[config.mk]
export PLATFORM = asap7
export DESIGN_NAME = mult_div_unit
export DESIGN_NICKNAME = d
export VERILOG_FILES = /design/src/rtl/mult_div_unit_pkg.sv /design/src/rtl/mult_div_unit_md_datapath.sv /design/src/rtl/mult_div_unit.sv
export SDC_FILE = /design/constraint.sdc
export NUM_CORES = 1
export LEC_CHECK = 0
export BUFFER_PORTS_ARGS = -buffer_cell BUFx2_ASAP7_75t_R
export CORE_MARGIN = 0.75
export CORE_UTILIZATION = 55
export CORNER = BC
export DETAILED_ROUTE_END_ITERATION = 10
export PLACE_DENSITY = 0.76
export SYNTH_ARGS = -nofsm -noshare
export SYNTH_HDL_FRONTEND = slang
export SYNTH_SLANG_ARGS = --single-unit
[constraint.sdc]
# times in ps, capacitances in fF
create_clock -name clk -period 680 [get_ports clk]
set_clock_uncertainty 15 [all_clocks]
set_input_delay 102 -clock clk [delete_from_list [all_inputs] [get_ports clk]]
set_output_delay 102 -clock clk [all_outputs]
set_load 1 [all_outputs]
[src/rtl/mult_div_unit_pkg.sv]
// Shared types for the multiply/divide unit: operation codes, FSM states and
// the default datapath width.
package mult_div_unit_pkg;

    localparam int MD_WIDTH = 32;

    typedef enum logic [2:0] {
        MD_MULT  = 3'd0,
        MD_MULTU = 3'd1,
        MD_DIV   = 3'd2,
        MD_DIVU  = 3'd3,
        MD_MTHI  = 3'd4,
        MD_MTLO  = 3'd5
    } md_op_t;

    typedef enum logic [1:0] {
        IDLE = 2'd0,
        CALC = 2'd1,
        FIX  = 2'd2
    } md_state_t;

endpackage

[src/rtl/mult_div_unit_md_datapath.sv]
// Iterative magnitude datapath: shift-add multiply and restoring divide sharing
// one 2*WIDTH accumulator (upper = partial product / remainder).
module md_datapath #(
    parameter int WIDTH = 32
) (
    input  logic                 clk,
    input  logic                 rst_n,
    input  logic                 load,
    input  logic                 step,
    input  logic                 is_div,
    input  logic [WIDTH:0]       a_mag,
    input  logic [WIDTH:0]       b_mag,
    output logic [2*WIDTH-1:0]   acc
);

    logic [2*WIDTH-1:0] acc_q;
    logic [WIDTH:0]     opnd_q;
    logic               div_q;
    logic [WIDTH:0]     sum;
    logic [WIDTH:0]     rem_sh;
    logic [WIDTH:0]     diff;
    logic [2*WIDTH-1:0] acc_next;

    // Operands are magnitudes, so their top bit is zero except in the divide
    // compare; a borrow out of the subtract (diff msb) means rem_sh < divisor.
    always_comb begin
        sum      = {1'b0, acc_q[2*WIDTH-1:WIDTH]} + (acc_q[0] ? opnd_q : '0);
        rem_sh   = {acc_q[2*WIDTH-1:WIDTH], acc_q[WIDTH-1]};
        diff     = rem_sh - opnd_q;
        acc_next = acc_q;
        if (div_q) begin
            if (!diff[WIDTH])
                acc_next = {diff[WIDTH-1:0], acc_q[WIDTH-2:0], 1'b1};
            else
                acc_next = {rem_sh[WIDTH-1:0], acc_q[WIDTH-2:0], 1'b0};
        end else begin
            acc_next = {sum, acc_q[WIDTH-1:1]};
        end
    end

    always_ff @(posedge clk or negedge rst_n) begin
        if (!rst_n) begin
            acc_q  <= '0;
            opnd_q <= '0;
            div_q  <= 1'b0;
        end else if (load) begin
            acc_q  <= {{WIDTH{1'b0}}, (is_div ? a_mag[WIDTH-1:0] : b_mag[WIDTH-1:0])};
            opnd_q <= is_div ? b_mag : a_mag;
            div_q  <= is_div;
        end else if (step) begin
            acc_q  <= acc_next;
        end
    end

    assign acc = acc_q;

endmodule

[src/rtl/mult_div_unit.sv]
// Multi-cycle multiply/divide unit owning HI/LO: IDLE -> CALC (WIDTH steps)
// -> FIX (sign correction and HI/LO write), with MTHI/MTLO and flush.
module mult_div_unit
    import mult_div_unit_pkg::*;
#(
    parameter int WIDTH = MD_WIDTH
) (
    input  logic             clk,
    input  logic             rst_n,
    input  logic             start,
    input  logic [2:0]       op,
    input  logic [WIDTH-1:0] reg_a,
    input  logic [WIDTH-1:0] reg_b,
    input  logic             flush,
    output logic [WIDTH-1:0] hi,
    output logic [WIDTH-1:0] lo,
    output logic             busy,
    output logic             done
);

    localparam int CW = $clog2(WIDTH + 1);

    md_state_t          state_q, state_d;
    md_op_t             op_in, op_q;
    logic [CW-1:0]      cnt_q;
    logic               neg_a_q, neg_b_q, b_zero_q;
    logic [WIDTH-1:0]   a_raw_q;
    logic               load, step, fix_wr, mt_hi, mt_lo;
    logic               op_signed, op_div;
    logic [WIDTH:0]     a_ext, b_ext, a_abs, b_abs;
    logic [2*WIDTH-1:0] acc, prod;
    logic [WIDTH-1:0]   quo, rem, res_hi, res_lo;

    assign op_in     = md_op_t'(op);
    assign op_signed = (op_in == MD_MULT) || (op_in == MD_DIV);
    assign op_div    = (op_in == MD_DIV)  || (op_in == MD_DIVU);
    assign a_ext     = {op_signed & reg_a[WIDTH-1], reg_a};
    assign b_ext     = {op_signed & reg_b[WIDTH-1], reg_b};
    assign a_abs     = a_ext[WIDTH] ? -a_ext : a_ext;
    assign b_abs     = b_ext[WIDTH] ? -b_ext : b_ext;

    md_datapath #(.WIDTH(WIDTH)) u_datapath (
        .clk    (clk),
        .rst_n  (rst_n),
        .load   (load),
        .step   (step),
        .is_div (op_div),
        .a_mag  (a_abs),
        .b_mag  (b_abs),
        .acc    (acc)
    );

    always_ff @(posedge clk or negedge rst_n) begin
        if (!rst_n) state_q <= IDLE;
        else        state_q <= state_d;
    end

    always_comb begin
        state_d = state_q;
        load    = 1'b0;
        step    = 1'b0;
        fix_wr  = 1'b0;
        mt_hi   = 1'b0;
        mt_lo   = 1'b0;
        case (state_q)
            IDLE: begin
                if (start) begin
                    case (op_in)
                        MD_MULT, MD_MULTU, MD_DIV, MD_DIVU: begin
                            load    = 1'b1;
                            state_d = CALC;
                        end
                        MD_MTHI: mt_hi = 1'b1;
                        MD_MTLO: mt_lo = 1'b1;
                        default: ;
                    endcase
                end
            end
            CALC: begin
                step = 1'b1;
                if (cnt_q == CW'(WIDTH - 1)) state_d = FIX;
            end
            FIX: begin
                fix_wr  = 1'b1;
                state_d = IDLE;
            end
            default: state_d = IDLE;
        endcase
        if (flush && state_q != IDLE) begin
            state_d = IDLE;
            step    = 1'b0;
            fix_wr  = 1'b0;
        end
    end

    always_comb begin
        prod   = (neg_a_q ^ neg_b_q) ? -acc : acc;
        quo    = (neg_a_q ^ neg_b_q) ? -acc[WIDTH-1:0] : acc[WIDTH-1:0];
        rem    = neg_a_q ? -acc[2*WIDTH-1:WIDTH] : acc[2*WIDTH-1:WIDTH];
        res_hi = prod[2*WIDTH-1:WIDTH];
        res_lo = prod[WIDTH-1:0];
        if (op_q == MD_DIV || op_q == MD_DIVU) begin
            res_hi = b_zero_q ? a_raw_q : rem;
            res_lo = b_zero_q ? '1 : quo;
        end
    end

    always_ff @(posedge clk or negedge rst_n) begin
        if (!rst_n) begin
            op_q     <= MD_MULT;
            cnt_q    <= '0;
            neg_a_q  <= 1'b0;
            neg_b_q  <= 1'b0;
            b_zero_q <= 1'b0;
            a_raw_q  <= '0;
            hi       <= '0;
            lo       <= '0;
            done     <= 1'b0;
        end else begin
            done <= fix_wr;
            if (load) begin
                op_q     <= op_in;
                cnt_q    <= '0;
                neg_a_q  <= a_ext[WIDTH];
                neg_b_q  <= b_ext[WIDTH];
                b_zero_q <= (reg_b == '0);
                a_raw_q  <= reg_a;
            end else if (step) begin
                cnt_q <= cnt_q + 1'b1;
            end
            if (mt_hi) hi <= reg_a;
            if (mt_lo) lo <= reg_a;
            if (fix_wr) begin
                hi <= res_hi;
                lo <= res_lo;
            end
        end
    end

    assign busy = (state_q != IDLE);

endmodule

==> impl_metrics.json <==
{
  "dpl.hpwl_mm": 6.75,
  "worstHoldPathType": "register to register",
  "worstSetupPathType": "register to register",
  "grt_usage_pct": 16.2,
  "drtIter0Drc": 774,
  "post_drt_wl_per_cell_um": 3.05,
  "design.core.area_um2": 571,
  "synthTopCellsByCount": "327 x AO21x1, 273 x XNOR2x2, 207 x DFFASRHQNx1",
  "power_density_nw_per_um2": 11400,
  "cts_max_level": 1,
  "cts_tree": "done",
  "placed_area_um2": 329,
  "wl_m3_mm": 4.56,
  "synth_top_area_share_pct": 24.6,
  "drive_gt1_share_pct": 36.8,
  "yosys-top-cells-area": "DFFASRHQNx1 25%, XNOR2x2 14%, AO21x1 9.0%",
  "synthArstFlopShare_pct": 100,
  "clock_sinks": 207,
  "synth.avg_cell_area_um2": 0.123,
  "clk_latency_ps": 66,
  "synth_top_flop_cell": "DFFASRHQNx1",
  "postCtsResizedCells": 0,
  "grt_pass1_vias": 22600,
  "nets": 2824,
  "yosysMostFrequentCell": "AO21x1",
  "dieHeight_um": 25.6,
  "rows": 88,
  "die_w_um": 25.6,
  "cts_setup_buffers": 0,
  "status": "complete, but fails checks",
  "ios": 137,
  "slew_headroom_pct": -10.7,
  "worstPathMaxFanout": 33,
  "fmax_mhz": 1990,
  "overflow": 0,
  "grt_pass1_wl_mm": 13.1,
  "r2r_cells": 10,
  "vias": 26200,
  "layout_min_cycle_time_ps": 502,
  "required_ps": 721,
  "swShare_pct": 42.9,
  "m2_length_mm": 2.76,
  "maxUsedRoutingLayer": "M7",
  "cts_buffers": 14,
  "portBuffers": 136,
  "r2r-start": "u_datapath.acc[47]",
  "postCtsHoldBufs": 0,
  "diodes": 0,
  "grt_max_degree": 96,
  "vdd_drop_max_mv": 4.50,
  "setup_tns_ps": 0,
  "clockPowerShare_pct": 10.5,
  "syn-cell-area_um2": 318,
  "first_pass_iters": 6,
  "rsz0062_at_grt": "no",
  "synth_cells": 2587,
  "maxSlewViolCount": 45,
  "synthDistinctLibCells": 45,
  "cts_root_buf": "BUFx8",
  "p_sw_mw": 1.64,
  "die-area_um2": 653,
  "p_int_mw": 2.18,
  "routed_wl_mm": 8.97,
  "drc": 0,
  "place.gp.congestion": 0.660,
  "min_period_over_period_pct": 73.8,
  "critPathLaunchType": "register",
  "critPathLaunch": "u_datapath.acc[47]",
  "clk_pin_slew_worst_paths_ps": 15,
  "maxCapViolations": 0,
  "worst_hold_slack_ps": 24.1,
  "endpoint": "u_datapath.acc[41]",
  "r2r_setup_slack_ps": 178,
  "area_growth_pct": 5.06,
  "vias_per_cell": 8.94,
  "ant_nets": 0,
  "synth_top_area_cell": "DFFASRHQNx1",
  "wl_m4_mm": 1.31,
  "seq_area_frac_synth_pct": 24.6,
  "cts_buffer_depth": 3,
  "setup_viol": 0,
  "rr_endpoint": "u_datapath.acc[41]",
  "p_seq_share_pct": 22.8,
  "violations": "max-slew violations",
  "yosysWarnings": 1,
  "p_leak_nw": 206,
  "cp_data_arrival_time_ps": 543,
  "worst_pin_slew_ps": 354,
  "comb_power_share_pct": 66.7,
  "crit_path_end_kind": "register",
  "synth_seq_cells": 207,
  "start_util_pct": 55.8,
  "hold_viol_final": 0,
  "design_area_um2": 335
}
## worst min-delay path by stage
stage,cells past startpoint,start,end,slack (ps)
after floorplan,1,op_q[1],op_q[1],22
after global placement,1,op_q[1],op_q[1],24
after detailed placement,1,op_q[1],op_q[1],24
after CTS,1,op_q[1],op_q[1],24
after global routing,1,op_q[1],op_q[1],25
final,1,op_q[1],op_q[1],24
## layout by cell type (no fill, tap or decap), types with 8 or more instances in the layout
cell type / instances
OR3x1: 93
AO22x1: 24
OR4x1: 37
NOR2x1: 159
BUFx3: 13
BUFx2: 136
OR2x2: 63
TIEHIx1: 207
AOI22x1: 36
MAJx2: 28
NAND2x1: 115
AND4x1: 33
XOR2x2: 8
OA21x2: 137
DFFASRHQNx1: 207
AND3x1: 100
AO21x1: 327
AO221x1: 24
AND2x2: 188
OR5x1: 21
OA211x2: 109
INVx1: 182
AOI21x1: 66
XNOR2x2: 273
AOI211x1: 8
BUFx16f: 12
AND5x1: 10
AO32x1: 31
OAI21x1: 37
## registers in the layout (all words and copies together), names as in the netlist, 2 cells and up
signal,count
a_raw_q,32
cnt_q,6
hi,32
lo,32
op_q,2
state_q,2
u_datapath.acc,64
u_datapath.opnd_q,32
## critical path, stage by stage, from the launching register on
cell	delay, ps
DFFASRHQNx1	88
INVx1	41
OA211x2	44
OA21x2	14
OA21x2	20
AO21x1	34
AND3x1	21
OR5x1	109
AND2x2	46
XNOR2x1	15
AO222x2	31
## power groups by stage
stage	Combinational, mW	Sequential [mW]	Clock [mW]
after floorplan	2.43	0.678	0
after global placement	2.49	0.867	0
after detailed placement	2.50	0.873	0
after CTS	2.51	0.864	0.401
after global routing	2.61	0.880	0.415
final	2.55	0.872	0.403
## through the flow
stage / instances / power, mW / util (%) / setup WS [ps]
6_report: 2935 / 3.82 / 58.6 / 178
4_1_cts: 2935 / 3.77 / 58.6 / 192
5_1_grt: 2935 / 3.90 / 58.6 / 170
2_1_floorplan: 2793 / 3.11 / - / 189
3_5_place_dp: 2911 / 3.37 / 57.6 / 195
3_3_place_gp: 2911 / 3.35 / 57.6 / 199
## cell families (layout without fill, tap and decap cells)
family                     count (synthesis)  count (layout)  synth area share [%]
and+or+nand+nor                          834             834                  23.8
AOI/OAI and AO/OA                        833             833                  28.4
buffers and inverters                    395             361                  7.43
xor gates and xnor gates                 287             287                  14.5
DFF                                      207             207                  24.6
adders and majority gates                 30              30                  1.28
other                                      1             207                0.0137
## layout make-up
class                   count  area (um^2)
fillers                  2947          236
multi-input cells        1984          216
flip-flops and latches    207         78.5
repair buffers            152         11.5
tie cells                 207         9.05
inverters                 185         8.14
well taps                 176         5.13
clock buffers              19         5.09
clock inverters             5        0.758
## routing by layer
metal / global-route usage (%) / vias to the layer above
M7: 0.250 / -
M6: 0.00974 / 4
M5: 3.80 / 6
M4: 4.05 / 264
M3: 34.2 / 2443
M2: 36.3 / 14400
M1: - / 9120
Note: power is estimated with default switching activity, not from simulation.
